<file path="src/rtl/etc_sched_pkg.sv">
// Shared types and panel defaults for the ETC2 band scheduler.
// Optional statistics counters are enabled with ETC_BAND_SCHED_STATS_EN.
package etc_sched_pkg;

  localparam int unsigned H_BLOCKS_DEF = 120;  // 480 px / 4
  localparam int unsigned V_BLOCKS_DEF = 68;   // 272 px / 4

  typedef enum logic [1:0] {
    ST_IDLE = 2'd0,
    ST_REQ  = 2'd1,
    ST_WAIT = 2'd2,
    ST_HOLD = 2'd3
  } sched_state_e;

endpackage

</file>
<file path="src/rtl/etc_band_tracker.sv">
// Display-side band bookkeeping: line counter, read bank, per-bank ready bits, underrun.
// ETC_BAND_SCHED_STATS_EN adds a saturating underrun event counter.
module etc_band_tracker (
  input  logic       sclk,
  input  logic       srst,
  input  logic       i_init,
  input  logic       i_set,
  input  logic       i_set_bank,
  input  logic       i_row_done,
  output logic [1:0] o_ready,
  output logic       o_rd_bank,
  output logic       o_band_valid,
  output logic       o_underrun
`ifdef ETC_BAND_SCHED_STATS_EN
  ,
  output logic [7:0] o_underrun_cnt
`endif
);

  logic [1:0] r_ready, w_ready_nxt;
  logic [1:0] r_row_cnt, w_row_cnt_nxt;
  logic       r_rd_bank, w_rd_bank_nxt;
  logic       r_band_valid, w_band_valid_nxt;
  logic       r_underrun, w_underrun_nxt;
  logic       w_underrun_evt;

  // Restart overrides line events; a band-complete set beats a same-cycle release.
  always_comb begin
    w_ready_nxt    = r_ready;
    w_row_cnt_nxt  = r_row_cnt;
    w_rd_bank_nxt  = r_rd_bank;
    w_underrun_nxt = r_underrun;
    w_underrun_evt = 1'b0;
    if (i_init) begin
      w_ready_nxt    = 2'b00;
      w_row_cnt_nxt  = 2'd0;
      w_rd_bank_nxt  = 1'b0;
      w_underrun_nxt = 1'b0;
    end else begin
      if (i_row_done) begin
        w_underrun_evt = ~r_band_valid;
        w_underrun_nxt = r_underrun | ~r_band_valid;
        w_row_cnt_nxt  = r_row_cnt + 2'd1;
        if (r_row_cnt == 2'd3) begin
          w_ready_nxt[r_rd_bank] = 1'b0;
          w_rd_bank_nxt          = ~r_rd_bank;
        end
      end
      if (i_set) begin
        w_ready_nxt[i_set_bank] = 1'b1;
      end
    end
    w_band_valid_nxt = w_ready_nxt[w_rd_bank_nxt];
  end

  always_ff @(posedge sclk or posedge srst) begin
    if (srst) begin
      r_ready      <= 2'b00;
      r_row_cnt    <= 2'd0;
      r_rd_bank    <= 1'b0;
      r_band_valid <= 1'b0;
      r_underrun   <= 1'b0;
    end else begin
      r_ready      <= w_ready_nxt;
      r_row_cnt    <= w_row_cnt_nxt;
      r_rd_bank    <= w_rd_bank_nxt;
      r_band_valid <= w_band_valid_nxt;
      r_underrun   <= w_underrun_nxt;
    end
  end

`ifdef ETC_BAND_SCHED_STATS_EN
  logic [7:0] r_underrun_cnt;

  always_ff @(posedge sclk or posedge srst) begin
    if (srst) begin
      r_underrun_cnt <= 8'd0;
    end else if (w_underrun_evt && (r_underrun_cnt != 8'hFF)) begin
      r_underrun_cnt <= r_underrun_cnt + 8'd1;
    end
  end

  assign o_underrun_cnt = r_underrun_cnt;
`else
  logic w_unused_evt;
  assign w_unused_evt = w_underrun_evt;
`endif

  assign o_ready      = r_ready;
  assign o_rd_bank    = r_rd_bank;
  assign o_band_valid = r_band_valid;
  assign o_underrun   = r_underrun;

endmodule

</file>
<file path="src/rtl/etc_band_sched.sv">
// Sequences ETC2 block decode requests into a two-bank band buffer ahead of the TFT scan.
// ETC_BAND_SCHED_STATS_EN adds blk_cnt and underrun_cnt outputs.
module etc_band_sched
  import etc_sched_pkg::*;
#(
  parameter int unsigned H_BLOCKS = H_BLOCKS_DEF,
  parameter int unsigned V_BLOCKS = V_BLOCKS_DEF,
  parameter int unsigned BX_W     = 7,
  parameter int unsigned BY_W     = 7
) (
  input  logic            sclk,
  input  logic            srst,
  input  logic            frame_start,
  input  logic            row_done,
  output logic            dec_req,
  input  logic            dec_ack,
  input  logic            dec_done,
  output logic [BX_W-1:0] dec_bx,
  output logic [BY_W-1:0] dec_by,
  output logic            dec_bank,
  output logic            rd_bank,
  output logic            band_valid,
  output logic            underrun,
  output logic            busy
`ifdef ETC_BAND_SCHED_STATS_EN
  ,
  output logic [15:0]     blk_cnt,
  output logic [7:0]      underrun_cnt
`endif
);

  sched_state_e    r_state, w_state_nxt;
  logic [BX_W-1:0] r_bx, w_bx_nxt;
  logic [BY_W-1:0] r_by, w_by_nxt;
  logic            r_dec_bank, w_bank_nxt;
  logic            r_pend, w_pend_nxt;
  logic            r_dec_req, r_busy;
  logic            w_init, w_set;
  logic [1:0]      w_ready;

  // Next-state: an accepted decode is always allowed to finish before a restart.
  always_comb begin
    w_state_nxt = r_state;
    w_bx_nxt    = r_bx;
    w_by_nxt    = r_by;
    w_bank_nxt  = r_dec_bank;
    w_pend_nxt  = r_pend;
    w_init      = 1'b0;
    w_set       = 1'b0;
    case (r_state)
      ST_IDLE: begin
        if (frame_start) begin
          w_init      = 1'b1;
          w_state_nxt = ST_REQ;
        end
      end
      ST_REQ: begin
        if (dec_ack) begin
          w_state_nxt = ST_WAIT;
          w_pend_nxt  = frame_start;
        end else if (frame_start) begin
          // One HOLD cycle drops dec_req; bank 0 is free after init so REQ follows.
          w_init      = 1'b1;
          w_state_nxt = ST_HOLD;
        end
      end
      ST_WAIT: begin
        if (frame_start) begin
          w_pend_nxt = 1'b1;
        end
        if (dec_done) begin
          if (r_pend || frame_start) begin
            w_init      = 1'b1;
            w_state_nxt = ST_REQ;
          end else if (r_bx != BX_W'(H_BLOCKS - 1)) begin
            w_bx_nxt    = r_bx + BX_W'(1);
            w_state_nxt = ST_REQ;
          end else begin
            w_set      = 1'b1;
            w_bx_nxt   = '0;
            w_bank_nxt = ~r_dec_bank;
            if (r_by == BY_W'(V_BLOCKS - 1)) begin
              w_state_nxt = ST_IDLE;
            end else begin
              w_by_nxt    = r_by + BY_W'(1);
              w_state_nxt = ST_HOLD;
            end
          end
        end
      end
      ST_HOLD: begin
        if (frame_start) begin
          w_init      = 1'b1;
          w_state_nxt = ST_REQ;
        end else if (!w_ready[r_dec_bank]) begin
          w_state_nxt = ST_REQ;
        end
      end
      default: w_state_nxt = ST_IDLE;
    endcase
    if (w_init) begin
      w_bx_nxt   = '0;
      w_by_nxt   = '0;
      w_bank_nxt = 1'b0;
      w_pend_nxt = 1'b0;
    end
  end

  always_ff @(posedge sclk or posedge srst) begin
    if (srst) begin
      r_state    <= ST_IDLE;
      r_bx       <= '0;
      r_by       <= '0;
      r_dec_bank <= 1'b0;
      r_pend     <= 1'b0;
      r_dec_req  <= 1'b0;
      r_busy     <= 1'b0;
    end else begin
      r_state    <= w_state_nxt;
      r_bx       <= w_bx_nxt;
      r_by       <= w_by_nxt;
      r_dec_bank <= w_bank_nxt;
      r_pend     <= w_pend_nxt;
      r_dec_req  <= (w_state_nxt == ST_REQ);
      r_busy     <= (w_state_nxt != ST_IDLE);
    end
  end

  etc_band_tracker u_tracker (
    .sclk           (sclk),
    .srst           (srst),
    .i_init         (w_init),
    .i_set          (w_set),
    .i_set_bank     (r_dec_bank),
    .i_row_done     (row_done),
    .o_ready        (w_ready),
    .o_rd_bank      (rd_bank),
    .o_band_valid   (band_valid),
    .o_underrun     (underrun)
`ifdef ETC_BAND_SCHED_STATS_EN
    ,
    .o_underrun_cnt (underrun_cnt)
`endif
  );

`ifdef ETC_BAND_SCHED_STATS_EN
  logic [15:0] r_blk_cnt;

  // Discarded completions during a restart carry w_init and are not counted.
  always_ff @(posedge sclk or posedge srst) begin
    if (srst) begin
      r_blk_cnt <= 16'd0;
    end else if (w_init) begin
      r_blk_cnt <= 16'd0;
    end else if ((r_state == ST_WAIT) && dec_done) begin
      r_blk_cnt <= r_blk_cnt + 16'd1;
    end
  end

  assign blk_cnt = r_blk_cnt;
`endif

  assign dec_req  = r_dec_req;
  assign dec_bx   = r_bx;
  assign dec_by   = r_by;
  assign dec_bank = r_dec_bank;
  assign busy     = r_busy;

endmodule

</file>
<file path="config.mk">
export PLATFORM = ihp-sg13g2
export DESIGN_NAME = etc_band_sched
export DESIGN_NICKNAME = d
export VERILOG_FILES = /design/src/rtl/etc_sched_pkg.sv /design/src/rtl/etc_band_tracker.sv /design/src/rtl/etc_band_sched.sv
export SDC_FILE = /design/constraint.sdc
export NUM_CORES = 1
export LEC_CHECK = 0
export BUFFER_PORTS_ARGS = -buffer_cell sg13g2_buf_2
export CAP_MARGIN = 15
export CORE_MARGIN = 35
export CORE_UTILIZATION = 40
export DETAILED_ROUTE_END_ITERATION = 10
export GPL_TIMING_DRIVEN = 1
export PLACE_DENSITY = 0.71
export SYNTH_ARGS = -nofsm -noshare
export SYNTH_HDL_FRONTEND = slang
export SYNTH_SLANG_ARGS = --single-unit
</file>
<file path="constraint.sdc">
create_clock -name sclk -period 1.5 [get_ports sclk]
set_input_delay 0.15 -clock sclk [delete_from_list [all_inputs] [get_ports sclk]]
set_output_delay 0.15 -clock sclk [all_outputs]
set_load 0.05 [all_outputs]
</file>
Word-level counts from Yosys, hierarchy flattened
Cells that the tools add are included.
{ "op_classes": {"n_reduce_logical": 14, "n_bitwise": 7, "addsub": 3, "mux": 59, "order_cmp": 5, "eq_ne": 12} }
{ "ops": {"columns": ["operator", "n"], "rows": [
  ["2-to-1 mux 7 bit", 11],
  ["2-to-1 mux 2 bit", 16],
  ["2-to-1 mux 1 bit", 27],
  ["adder 7 x 1 -> 7 bit (second input constant)", 2],
  ["one-hot mux 2 bit (4 select lines)", 1],
  ["nonzero test 2 bit", 4],
  ["equality test 7 bit (second input constant)", 1],
  ["!= test 7 bit (second input constant)", 1],
  ["equality test 2 bit (second input constant)", 3],
  ["less-than comparator 1 x 2 -> 1 bit (second input constant)", 3],
  ["!= test 2 x 1 -> 1 bit (second input constant)", 3],
  ["!= test 3 x 2 -> 1 bit (second input constant)", 2],
  ["AND reduction 3 bit", 2],
  ["AND reduction 5 bit", 1],
  ["equality test 2 x 1 -> 1 bit (second input constant)", 2],
  ["AND reduction 4 bit", 1],
  ["NOT 1 bit", 3],
  ["one-hot mux 1 bit (3 select lines)", 1],
  ["nonzero test 3 bit", 1],
  ["adder 2 x 1 -> 2 bit (second input constant)", 1],
  ["bitwise AND 2 bit", 1],
  ["demux 1 bit (select 1 bit)", 2],
  ["greater-or-equal comparator 1 bit (second input constant)", 2],
  ["logical AND 1 bit", 2],
  ["7 further kinds", 7]
]} }
{ "totals": {"reg_bits": 27, "out_inout_bits": 20, "input_bits": 6, "elab_cells": 112} }

Logic depth before layout (Yosys ltp)
Gate-level depths: netlist (run 1).
{ "logic_depth": {"ltp_word": 14, "ltp_mapped": 8, "depth_no_buf": 5} }

Modules after synthesis
A second synthesis (run 1) with hierarchy kept.
{ "hier_totals": {"cells_unflattened": 156, "area_unflattened_um2": 2563.6} }
{ "by_module_without_submodules": {"columns": ["module", "area_per_inst_um2", "seq_area_each_um2", "cells_each", "n_inst"], "rows": [
  ["etc_band_sched", 2008.4, 979.8, 127, 1],
  ["etc_band_tracker", 555.2, 342.9, 29, 1]
]} }

Worst setup path after synthesis (run 1)
No wires, ideal clock.
{ "synth_path": {"path_kind": "flip-flop to flip-flop", "startpoint": "register r_bx[0], in the netlist dec_bx[0]", "endpoint": "register r_by[3], in the netlist dec_by[3]", "stages_incl_launch_ff": 7, "period_less_slack_ps": 1404, "setup_slack_ps": 96, "path_buffers": 1, "arrival_ps": 1276, "setup_time_ps": 128, "t_required_ps": 1372, "cell_sequence": "dfrbpq_1 nand3_1 or4_1 buf_4 nor3_2 nand4_1 a22oi_1"} }
{ "synth_between": {"elab_chain_cells": 3} }
{ "synth_rtl": {"columns": ["element", "line", "rtl"], "rows": [
  ["start: declaration", "etc_band_sched.sv:33", "logic [BX_W-1:0] r_bx, w_bx_nxt;"],
  ["start signal: assignment", "etc_band_sched.sv:120", "r_bx <= w_bx_nxt;"],
  ["!= test 7 bit", "etc_band_sched.sv:75", "end else if (r_bx != BX_W'(H_BLOCKS - 1)) begin"],
  ["!= test 2 x 1 -> 1 bit (no line)", null, null],
  ["AND reduction 5 bit (no line)", null, null],
  ["end signal: assignment", "etc_band_sched.sv:121", "r_by <= w_by_nxt;"],
  ["end: declaration", "etc_band_sched.sv:34", "logic [BY_W-1:0] r_by, w_by_nxt;"]
]} }
No other way between the ends.
A chain may end at the register's enable or synchronous reset.

Worst setup path in the final report (run 1)
Ends and elaborated chain as after synthesis.

==> results of run 1 <==
[tightest hold or removal path: cells and delay by family]
| kind | cells | cell delay (ns) |
|---|---|---|
| buffers and inverters | 1 | 0.08 |
| AOI/OAI and AO/OA | 1 | 0.07 |
| and+or+nand+nor | 1 | 0.04 |
[metal layers]
layer / wire length, um / part of all wire (%)
Metal4: 205 / 4.0
Metal2: 2730 / 53
Metal3: 2170 / 42
Metal5: 0 / 0
[sequential cells by signal, indices dropped and copies added (netlist names)]
| register | cells |
|---|---|
| u_tracker.o_rd_bank | 1 |
| u_tracker.r_row_cnt | 2 |
| u_tracker.o_band_valid | 1 |
| dec_bx | 7 |
| u_tracker.o_underrun | 1 |
| r_state | 2 |
| busy | 1 |
| dec_req | 1 |
| dec_by | 7 |
| r_pend | 1 |
| dec_bank | 1 |
| u_tracker.o_ready | 2 |
[layout make-up]
| class | instances | area, um^2 | share of cell area [%] |
|---|---|---|---|
| Sequential cell | 27 | 1320 | 45.9 |
| Clock buffer | 5 | 72.6 | 2.52 |
| Inverter | 14 | 76.2 | 2.64 |
| Clock inverter | 1 | 5.44 | 0.189 |
| Timing Repair Buffer | 33 | 285 | 9.89 |
| Multi-Input combinational cell | 114 | 1120 | 38.9 |
[worst paths after layout]
| kind | slack (ns) | to | from |
|---|---|---|---|
| max in group asynchronous | 0.90 | u_tracker.o_ready[1] | srst |
| max | 0.18 | dec_by[3] | dec_bx[0] |
| min in group asynchronous | 0.30 | u_tracker.o_rd_bank | srst |
| min | 0.18 | u_tracker.o_underrun | row_done |
| min reg2reg | 0.30 | u_tracker.o_underrun | u_tracker.o_underrun |
| max reg2reg | 0.18 | dec_by[3] | dec_bx[0] |
[stage by stage]
| step | util (%) | cell area, um^2 | std cells | worst slack [ns] |
|---|---|---|---|---|
| 3_3_place_gp | 46.5 | 2800 | 188 | 0.269 |
| 3_5_place_dp | 46.5 | 2800 | 188 | 0.220 |
| 6_report | 47.8 | 2880 | 194 | 0.177 |
| 4_1_cts | 47.8 | 2880 | 194 | 0.194 |
| 2_1_floorplan | - | 2570 | 160 | 0.0956 |
| 5_1_grt | 47.8 | 2880 | 194 | 0.0766 |
[kinds of logic (layout without fill, tap and decap cells)]
family | after synthesis | after routing | synth area share (%)
flops | 27 | 27 | 51.5
compound gates | 37 | 37 | 14.2
buf+inv | 19 | 53 | 4.88
mux | 4 | 4 | 2.83
xor+xnor | 6 | 6 | 3.39
simple gates | 67 | 67 | 23.2
[cells in the final DEF (no fill, tap or decap)]
cell type and count:
or2_1 2, nand3_1 6, nor2b_1 5, or2_2 1, nand4_1 4, nand2_1 13
nor2_1 16, mux2_1 4, buf_2 25, nand2b_2 1, buf_4 5, nor3_2 1
xnor2_1 5, nor3_1 6, dfrbpq_1 27, nand2b_1 3, a21o_1 2, a221oi_1 1
a21oi_1 11, xor2_1 1, a22oi_1 9, o21ai_1 14, or4_1 2, and2_1 4
nand3b_1 1, buf_1 8, inv_1 15, nor4_1 2
[power by group]
group / internal [mW] / switching (mW) / total [mW]
clock network: 0.125 / 0.147 / 0.272
logic: 0.230 / 0.468 / 0.699
registers: 1.22 / 0.125 / 1.35
total: 1.58 / 0.740 / 2.32
==> results.rst, run 1 <==
.. list-table::
   :header-rows: 1

   * - Metric
     - Value
   * - Most crowded layer after global routing
     - Metal2
   * - TritonCTS clock tree
     - built
   * - Count of routing violations after the opening detailed-route iteration
     - 65
   * - Fraction of layout cells with a size suffix above 1
     - 17.0%
   * - Required arrival time at the worst endpoint
     - 1.56 ns
   * - Final Net Count
     - 201
   * - Min-delay worst type
     - in2reg
   * - Final setup violation count
     - 0
   * - Dominant cell by count in the synthesized netlist
     - dfrbpq_1
   * - CP top delay family
     - simple AND/OR/NAND/NOR gates
   * - Critical Path Sink Type
     - flop
   * - Final Max Tran Viols
     - 0
   * - Overall power after layout
     - 2.32 mW
   * - Setup Skew
     - 0.00308 ns
   * - Number of cells on the critical path
     - 5
   * - CP Class
     - reg2reg
   * - Maximum buffer depth of the clock tree
     - 2
   * - Detailed-route via count
     - 1229
   * - Pins over their fanout limit
     - 0
   * - Number of standard-cell rows in the floorplan
     - 20
   * - Largest driver fanout on the critical path
     - 7
   * - Cell Pwr Density
     - 804 nW/um^2
   * - DIE AREA
     - 22500 um^2
   * - Remaining number of nets flagged by the antenna check after routing
     - 0
   * - Well-tap cell count
     - 0
   * - Data arrival time of the worst path
     - 1.39 ns
   * - Critical path, cell by cell
     - nand3_1, or4_1, nor3_2, nand4_1, a22oi_1
   * - Buffers inserted during post-CTS setup optimization
     - 0
   * - Fraction of the yosys area taken by sequential cells
     - 51.5%
   * - Final routed DRC violation total
     - 0
   * - Width of the die
     - 150 um
   * - Routed length per instance
     - 26.3 um
   * - CTS buffer count
     - 5
   * - Critical Path Start Type
     - flop
   * - GR Layer Usage Metal3
     - 4.97%
   * - Number of warning messages in the yosys log
     - 1
   * - Number of instances in the synthesized netlist
     - 160
   * - Cts-stage hold buffer count
     - 0
   * - Setup tns final
     - 0 ns
   * - Total wirelength of the detailed-routed design
     - 5.10 mm
   * - Overall die height
     - 150 um
   * - Number of different library cells in the post-synthesis netlist
     - 28
   * - H-tree depth
     - 2
   * - Cell types with the highest counts after synthesis
     - 27 x dfrbpq_1, 16 x nor2_1, 14 x inv_1, 14 x o21ai_1, 13 x nand2_1
   * - DPL Wire Length
     - 4.05 mm
   * - Clock insertion delay at the later pin of the skew report
     - 0.19 ns
   * - Relative slew slack
     - 88.0%
   * - Number of ports placed on the die boundary
     - 26
   * - Area share of the leading cell type in the synthesized netlist
     - 51.5%
   * - Area inside the core boundary
     - 6020 um^2
   * - First-pass GRT wire length
     - 7.77 mm
   * - Setup repair after global routing missed its margin
     - false
   * - Fraction of Metal2 tracks used by global routing
     - 7.69%
   * - Number of filler cells placed in the layout
     - 356
   * - Buffers & Inverters on Critical Path
     - 0
   * - Library cell used as clock root buffer
     - buf_4
   * - Final Hold Viols
     - 0
   * - Cell type with the largest total area after synthesis
     - dfrbpq_1
   * - Worst hold margin
     - 0.184 ns
   * - Via density per instance
     - 6.34
   * - Leftover overflow at the end of global routing
     - 0
   * - Pin count of the biggest net entering global routing
     - 9
   * - Maximum resistive drop on vdd
     - 4.59 mV
   * - Average size of a mapped cell
     - 16.0 um^2
   * - ANT cells
     - 0
   * - Number of antenna violations at the first check in global routing
     - 0
   * - Commonest register cell after synthesis
     - dfrbpq_1
   * - Least-Margin Pin Slew
     - 0.300 ns
   * - Result of the run
     - completed
   * - Top area cells in the synthesized netlist
     - dfrbpq_1 52%, o21ai_1 4.9%, nor2_1 4.5%, a21oi_1 3.9%, a22oi_1 3.8%
   * - Fmax
     - 756 MHz
   * - Worst-path clk slew
     - 0.05 ns
   * - Number of cells on the worst hold path
     - 3
   * - Final critical-path required period
     - 1.32 ns
   * - Post-synthesis sequential element count
     - 27
   * - LEAKAGE
     - 210 nW
   * - Number of global-route vias before repair
     - 1196
   * - TritonRoute pass-1 iters
     - 4
   * - Initial Util
     - 42.6%
   * - Cell Area, Synth
     - 2570 um^2
   * - Port Buf Inserts
     - 25
   * - Count of cells along the worst register-to-register path
     - 5
   * - Metal4 usage in global routing
     - 0%
   * - Layout Area Growth over Synthesis
     - 12.2%
   * - Synthesized net count
     - 166
   * - Combined global-route utilization of all metal layers
     - 3.09%
   * - # clock sinks
     - 27
   * - Standard cell with the maximum stage delay on the critical path
     - or4_1
   * - Post-cts resize count
     - 0
   * - Largest incremental delay on the critical path
     - 0.29 ns
   * - Count of max-cap constraint violations
     - 0
   * - Final worst path period share
     - 88.2%
   * - Global placement routability congestion
     - 0.497
(Power assumes the default switching activity.)
==> run 2: changes to the inputs <==
--- a/config.mk
+++ b/config.mk
@@ -8,10 +8,10 @@
 export BUFFER_PORTS_ARGS = -buffer_cell sg13g2_buf_2
 export CAP_MARGIN = 15
 export CORE_MARGIN = 35
-export CORE_UTILIZATION = 40
+export CORE_UTILIZATION = 35
 export DETAILED_ROUTE_END_ITERATION = 10
 export GPL_TIMING_DRIVEN = 1
-export PLACE_DENSITY = 0.71
+export PLACE_DENSITY = 0.64
 export SYNTH_ARGS = -nofsm -noshare
 export SYNTH_HDL_FRONTEND = slang
 export SYNTH_SLANG_ARGS = --single-unit
==> constraint.sdc (replaced) <==
create_clock -name sclk -period 1.5 [get_ports sclk]
set_input_delay 0.225 -clock sclk [delete_from_list [all_inputs] [get_ports sclk]]
set_output_delay 0.225 -clock sclk [all_outputs]
set_load 0.05 [all_outputs]
==> results.rst, run 2 (synthesis gave the netlist of run 1 again) <==
.. list-table::
   :header-rows: 1

   * - Metric
     - Value
   * - CP Class
     - reg2reg
   * - Final Hold Viols
     - 0 (unchanged)
   * - Largest driver fanout on the critical path
     - 7 (unchanged)
   * - Worst hold margin
     - 0.246 ns (+0.0628 ns)
   * - Data arrival time of the worst path
     - 1.37 ns (-0.02 ns)
   * - Cts-stage hold buffer count
     - 0 (unchanged)
   * - Number of ports placed on the die boundary
     - 26 (unchanged)
   * - Critical Path Sink Type
     - flop
   * - First-pass GRT wire length
     - 7.32 mm (-5.7%)
   * - Area inside the core boundary
     - 6780 um^2 (+13%)
   * - Largest incremental delay on the critical path
     - 0.29 ns (about the same)
   * - Number of global-route vias before repair
     - 1224 (+2.3%)
   * - Cell Pwr Density
     - 793 nW/um^2 (-1.4%)
   * - Worst-path clk slew
     - 0.05 ns (about the same)
   * - Final Net Count
     - 203 (+1.0%)
   * - Buffers inserted during post-CTS setup optimization
     - 0 (unchanged)
   * - Overall die height
     - 156 um (+3.7%)
   * - Final critical-path required period
     - 1.31 ns (-0.0153 ns)
   * - Final Max Tran Viols
     - 0 (unchanged)
   * - H-tree depth
     - 2 (unchanged)
   * - Fraction of Metal2 tracks used by global routing
     - 6.14% (-1.5 points)
   * - Leftover overflow at the end of global routing
     - 0 (unchanged)
   * - Maximum buffer depth of the clock tree
     - 2 (unchanged)
   * - Most used cells in the layout excluding fill and tap cells
     - 27 x dfrbpq_1, 26 x buf_2, 16 x nor2_1
   * - Final setup violation count
     - 0 (unchanged)
   * - Worst R2R Start
     - dec_bx[0]
   * - Final worst path period share
     - 87.2% (-1.0 points)
   * - Final routed DRC violation total
     - 0 (unchanged)
   * - Critical path, cell by cell
     - nand3_1, or4_1, nor3_2, nand4_1, a22oi_1
   * - Maximum resistive drop on vdd
     - 3.76 mV (-18%)
   * - Relative slew slack
     - 86.8% (-1.2 points)
   * - Buffers & Inverters on Critical Path
     - 0 (unchanged)
   * - Critical Path Start Type
     - flop
   * - CP top delay family
     - simple AND/OR/NAND/NOR gates
   * - # clock sinks
     - 27 (unchanged)
   * - DPL Wire Length
     - 3.81 mm (-6.0%)
   * - Library cell used as clock root buffer
     - buf_4
   * - Most crowded layer after global routing
     - Metal2
   * - TritonRoute pass-1 iters
     - 4 (unchanged)
   * - TritonCTS clock tree
     - built
   * - Count of routing violations after the opening detailed-route iteration
     - 52 (-20%)
   * - Remaining number of nets flagged by the antenna check after routing
     - 0 (unchanged)
   * - Most common library cell in the layout ignoring fill and taps
     - dfrbpq_1
   * - Count of max-cap constraint violations
     - 0 (unchanged)
   * - Required arrival time at the worst endpoint
     - 1.56 ns (about the same)
   * - Post-cts resize count
     - 0 (unchanged)
   * - Setup tns final
     - 0 ns (unchanged)
   * - Well-tap cell count
     - 0 (unchanged)
   * - Pin count of the biggest net entering global routing
     - 9 (unchanged)
   * - GR Layer Usage Metal3
     - 4.70% (-0.27 points)
   * - Min-delay worst type
     - in2reg
   * - Core utilization of the finished layout
     - 42.7% (-5.1 points)
   * - Register-to-Register Setup Slack
     - 0.19 ns (+0.02 ns)
   * - Port Buf Inserts
     - 25 (unchanged)
   * - Number of standard-cell rows in the floorplan
     - 21 (+5.0%)
   * - Combined global-route utilization of all metal layers
     - 2.68% (-0.42 points)
   * - Number of placed instances with taps included
     - 190 (+1.1%)
   * - Layout Cells excl Fill
     - 196 (+1.0%)
   * - Metal4 usage in global routing
     - 0% (unchanged)
   * - Pins over their fanout limit
     - 0 (unchanged)
   * - Detailed-route via count
     - 1196 (-2.7%)
   * - Launch point of the worst hold path
     - row_done
   * - Setup repair after global routing missed its margin
     - false
   * - Result of the run
     - completed
   * - Fmax
     - 764 MHz (+1.2%)
   * - CTS buffer count
     - 5 (unchanged)
   * - Initial Util
     - 37.9% (-4.8 points)
   * - Clock insertion delay at the later pin of the skew report
     - 0.20 ns (about the same)
   * - Total wirelength of the detailed-routed design
     - 4.77 mm (-6.5%)
   * - DIE AREA
     - 24200 um^2 (+7.5%)
   * - LEAKAGE
     - 252 nW (+20%)
   * - Layout Area Growth over Synthesis
     - 12.9%
   * - Width of the die
     - 156 um (+3.7%)
   * - Via density per instance
     - 6.10 (-3.7%)
   * - Crit path launch
     - dec_bx[0]
   * - Setup Skew
     - 0.00588 ns (+0.00280 ns)
   * - Least-Margin Pin Slew
     - 0.331 ns (+0.0312 ns)
   * - Fraction of layout cells with a size suffix above 1
     - 17.3% (+0.34 points)
   * - Routed length per instance
     - 24.3 um (-7.4%)
   * - Number of antenna violations at the first check in global routing
     - 0 (unchanged)
   * - Global placement routability congestion
     - 0.493 (-0.77%)
   * - ANT cells
     - 0 (unchanged)
   * - Standard cell with the maximum stage delay on the critical path
     - or4_1
run 2: changes by cell type in the layout (fill, tap and decap cells not counted):
cell / change
buf_2: +1
buf_1: +1
run 2: tightest hold or removal path: cells and delay by family:
family                 cells  cell delay [ns]
buffers and inverters      1             0.08
AO/OA/AOI/OAI              1             0.07
AND/OR/NAND/NOR            1             0.03
run 2: area by class of cell:
class | count | area [um^2]
clock buffers | 5 | 72.6
clock inverters | 1 | 5.44
fillers | 424 | 3880
inverters | 14 | 76.2
multi-input cells | 114 | 1120
flip-flops and latches | 27 | 1320
repair buffers | 35 | 301
run 2: routing by layer:
metal,wire length [um],vias to the layer above
Metal1,-,647
Metal3,2230,6
Metal4,38,0
Metal2,2500,543
Metal5,0,-
run 2: stage by stage:
stage	setup WS, ns	area [um^2]	total power [mW]
finish	0.192	2900	2.30
global route	0.0723	2900	2.41
CTS	0.187	2900	2.32
detailed placement	0.213	2820	2.06
floorplan	0.0956	2570	1.85
global placement	0.230	2820	2.05
run 2: worst paths after layout:
path,cells past startpoint,endpoint
min in group asynchronous,2,dec_by[1]
setup / recovery,5,dec_by[6]
setup reg to reg,5,dec_by[6]
hold reg to reg,2,u_tracker.o_underrun
max in group asynchronous,3,dec_by[6]
hold / removal,3,u_tracker.o_underrun
run 2: report_power, final:
group / total (mW) / internal [mW] / switching (mW)
Sequential: 1.34 / 1.22 / 0.119
Clock: 0.271 / 0.125 / 0.145
Combinational: 0.687 / 0.236 / 0.451
Total: 2.30 / 1.58 / 0.715
==> run 3: changes to the inputs <==
--- a/config.mk
+++ b/config.mk
@@ -6,12 +6,11 @@
 export NUM_CORES = 1
 export LEC_CHECK = 0
 export BUFFER_PORTS_ARGS = -buffer_cell sg13g2_buf_2
-export CAP_MARGIN = 15
 export CORE_MARGIN = 35
 export CORE_UTILIZATION = 35
 export DETAILED_ROUTE_END_ITERATION = 10
 export GPL_TIMING_DRIVEN = 1
-export PLACE_DENSITY = 0.64
+export PLACE_DENSITY = 0.53
 export SYNTH_ARGS = -nofsm -noshare
 export SYNTH_HDL_FRONTEND = slang
 export SYNTH_SLANG_ARGS = --single-unit
==> results.rst, run 3 (synthesis gave the netlist of run 1 again) <==
.. list-table::
   :header-rows: 1

   * - Metric
     - Value
   * - Total wirelength of the detailed-routed design
     - 5.08 mm (+6.4%)
   * - TritonRoute pass-1 iters
     - 4 (unchanged)
   * - Overall power after layout
     - 2.31 mW (+0.72%)
   * - First-pass GRT wire length
     - 7.84 mm (+7.1%)
   * - Library cell used as clock root buffer
     - buf_4
   * - TritonCTS clock tree
     - built
   * - # clock sinks
     - 27 (unchanged)
   * - Least-Margin Pin Slew
     - 0.309 ns (-0.0219 ns)
   * - Final critical-path required period
     - 1.33 ns (+0.0199 ns)
   * - Layout Area Growth over Synthesis
     - 13.1%
   * - Final Hold Viols
     - 0 (unchanged)
   * - Fraction of layout cells with a size suffix above 1
     - 17.3% (-0.088 points)
   * - Number of ports placed on the die boundary
     - 26 (unchanged)
   * - Area inside the core boundary
     - 6780 um^2 (unchanged)
   * - H-tree depth
     - 2 (unchanged)
   * - Count of routing violations after the opening detailed-route iteration
     - 63 (+21%)
   * - CP Class
     - reg2reg
   * - Critical Path Start Type
     - flop
   * - CTS buffer count
     - 5 (unchanged)
   * - Final worst path period share
     - 88.5% (+1.3 points)
   * - Routed length per instance
     - 25.8 um (+5.9%)
   * - Combined global-route utilization of all metal layers
     - 2.87% (+0.19 points)
   * - Final routed DRC violation total
     - 0 (unchanged)
   * - Setup Skew
     - 0.00308 ns (-0.00279 ns)
   * - Detailed-route via count
     - 1225 (+2.4%)
   * - Remaining number of nets flagged by the antenna check after routing
     - 0 (unchanged)
   * - LEAKAGE
     - 253 nW (+0.51%)
   * - Post-cts resize count
     - 0 (unchanged)
   * - Maximum buffer depth of the clock tree
     - 2 (unchanged)
   * - Initial Util
     - 37.9% (unchanged)
   * - Worst R2R Start
     - dec_bx[0]
   * - Width of the die
     - 156 um (unchanged)
   * - Largest driver fanout on the critical path
     - 7 (unchanged)
   * - Buffers inserted during post-CTS setup optimization
     - 0 (unchanged)
   * - Global placement routability congestion
     - 0.499 (+1.3%)
   * - Layout Cells excl Fill
     - 197 (+0.51%)
   * - Cell Pwr Density
     - 796 nW/um^2 (+0.47%)
   * - Final setup violation count
     - 0 (unchanged)
   * - Min-delay worst type
     - in2reg
   * - Overall die height
     - 156 um (unchanged)
   * - Pin count of the biggest net entering global routing
     - 9 (unchanged)
   * - Final Net Count
     - 204 (+0.49%)
   * - Cts-stage hold buffer count
     - 0 (unchanged)
   * - Number of standard-cell rows in the floorplan
     - 21 (unchanged)
   * - Critical Path Sink Type
     - flop
   * - Via density per instance
     - 6.22 (+1.9%)
   * - Pins over their fanout limit
     - 0 (unchanged)
   * - Data arrival time of the worst path
     - 1.39 ns (+0.02 ns)
   * - Relative slew slack
     - 87.7% (+0.87 points)
   * - Leftover overflow at the end of global routing
     - 0 (unchanged)
   * - Launch point of the worst hold path
     - row_done
   * - Well-tap cell count
     - 0 (unchanged)
   * - Setup tns final
     - 0 ns (unchanged)
   * - DPL Wire Length
     - 4.00 mm (+5.0%)
   * - Port Buf Inserts
     - 25 (unchanged)
   * - DIE AREA
     - 24200 um^2 (unchanged)
   * - Number of global-route vias before repair
     - 1245 (+1.7%)
   * - Most used cells in the layout excluding fill and tap cells
     - 27 x dfrbpq_1, 26 x buf_2, 16 x nor2_1
   * - Result of the run
     - completed
   * - Crit path launch
     - dec_bx[0]
   * - Fmax
     - 753 MHz (-1.5%)
   * - Count of max-cap constraint violations
     - 0 (unchanged)
   * - Number of placed instances with taps included
     - 191 (+0.53%)
   * - Clock insertion delay at the later pin of the skew report
     - 0.19 ns (about the same)
   * - Most common library cell in the layout ignoring fill and taps
     - dfrbpq_1
   * - Required arrival time at the worst endpoint
     - 1.56 ns (about the same)
   * - Maximum resistive drop on vdd
     - 4.13 mV (+9.9%)
   * - Worst-path clk slew
     - 0.05 ns (about the same)
   * - Number of antenna violations at the first check in global routing
     - 0 (unchanged)
   * - ANT cells
     - 0 (unchanged)
   * - Setup repair after global routing missed its margin
     - false
   * - Final Max Tran Viols
     - 0 (unchanged)
==> run 3: cell type report <==
| class | count | area (um^2) |
|---|---|---|
| fillers | 431 | 3880 |
| flip-flops and latches | 27 | 1320 |
| multi-input cells | 114 | 1120 |
| repair buffers | 36 | 308 |
| inverters | 14 | 76.2 |
| clock buffers | 5 | 72.6 |
| clock inverters | 1 | 5.44 |
==> run 3: metrics by stage <==
step	instance area (um^2)	setup WS [ns]	utilization [%]	hold slack [ns]
after global routing	2900	0.0612	42.8	0.257
after floorplan	2570	0.0956	-	0.292
final	2900	0.172	42.8	0.249
after CTS	2900	0.165	42.8	0.241
after detailed placement	2830	0.167	41.7	0.278
after global placement	2830	0.195	41.7	0.270
==> run 3: worst max-delay path, stage by stage, from the launching register on <==
cell,delay [ns]
dfrbpq_1,0.26
nand3_1,0.12
or4_1,0.30
nor3_2,0.25
nand4_1,0.16
a22oi_1,0.11
==> run 3: power by group <==
| group | total [mW] | internal [mW] | switching [mW] |
|---|---|---|---|
| combinational | 0.701 | 0.237 | 0.464 |
| sequential | 1.34 | 1.22 | 0.116 |
| clock | 0.276 | 0.125 | 0.151 |
==> run 3: final timing paths <==
kind / end / slack (ns) / cells past startpoint
setup reg to reg: dec_by[6] / 0.17 / 5
hold / removal: u_tracker.o_underrun / 0.25 / 3
min in group asynchronous: u_tracker.o_rd_bank / 0.33 / 2
max in group asynchronous: dec_bx[6] / 0.85 / 3
hold reg to reg: u_tracker.o_underrun / 0.29 / 2
setup / recovery: dec_by[6] / 0.17 / 5
==> run 3: per-layer routing <==
layer	vias up	global-route usage, %	wire length [um]
Metal5	-	0	0
Metal4	0	0	101
Metal3	17	4.74	2360
Metal2	561	6.95	2620
Metal1	647	-	-
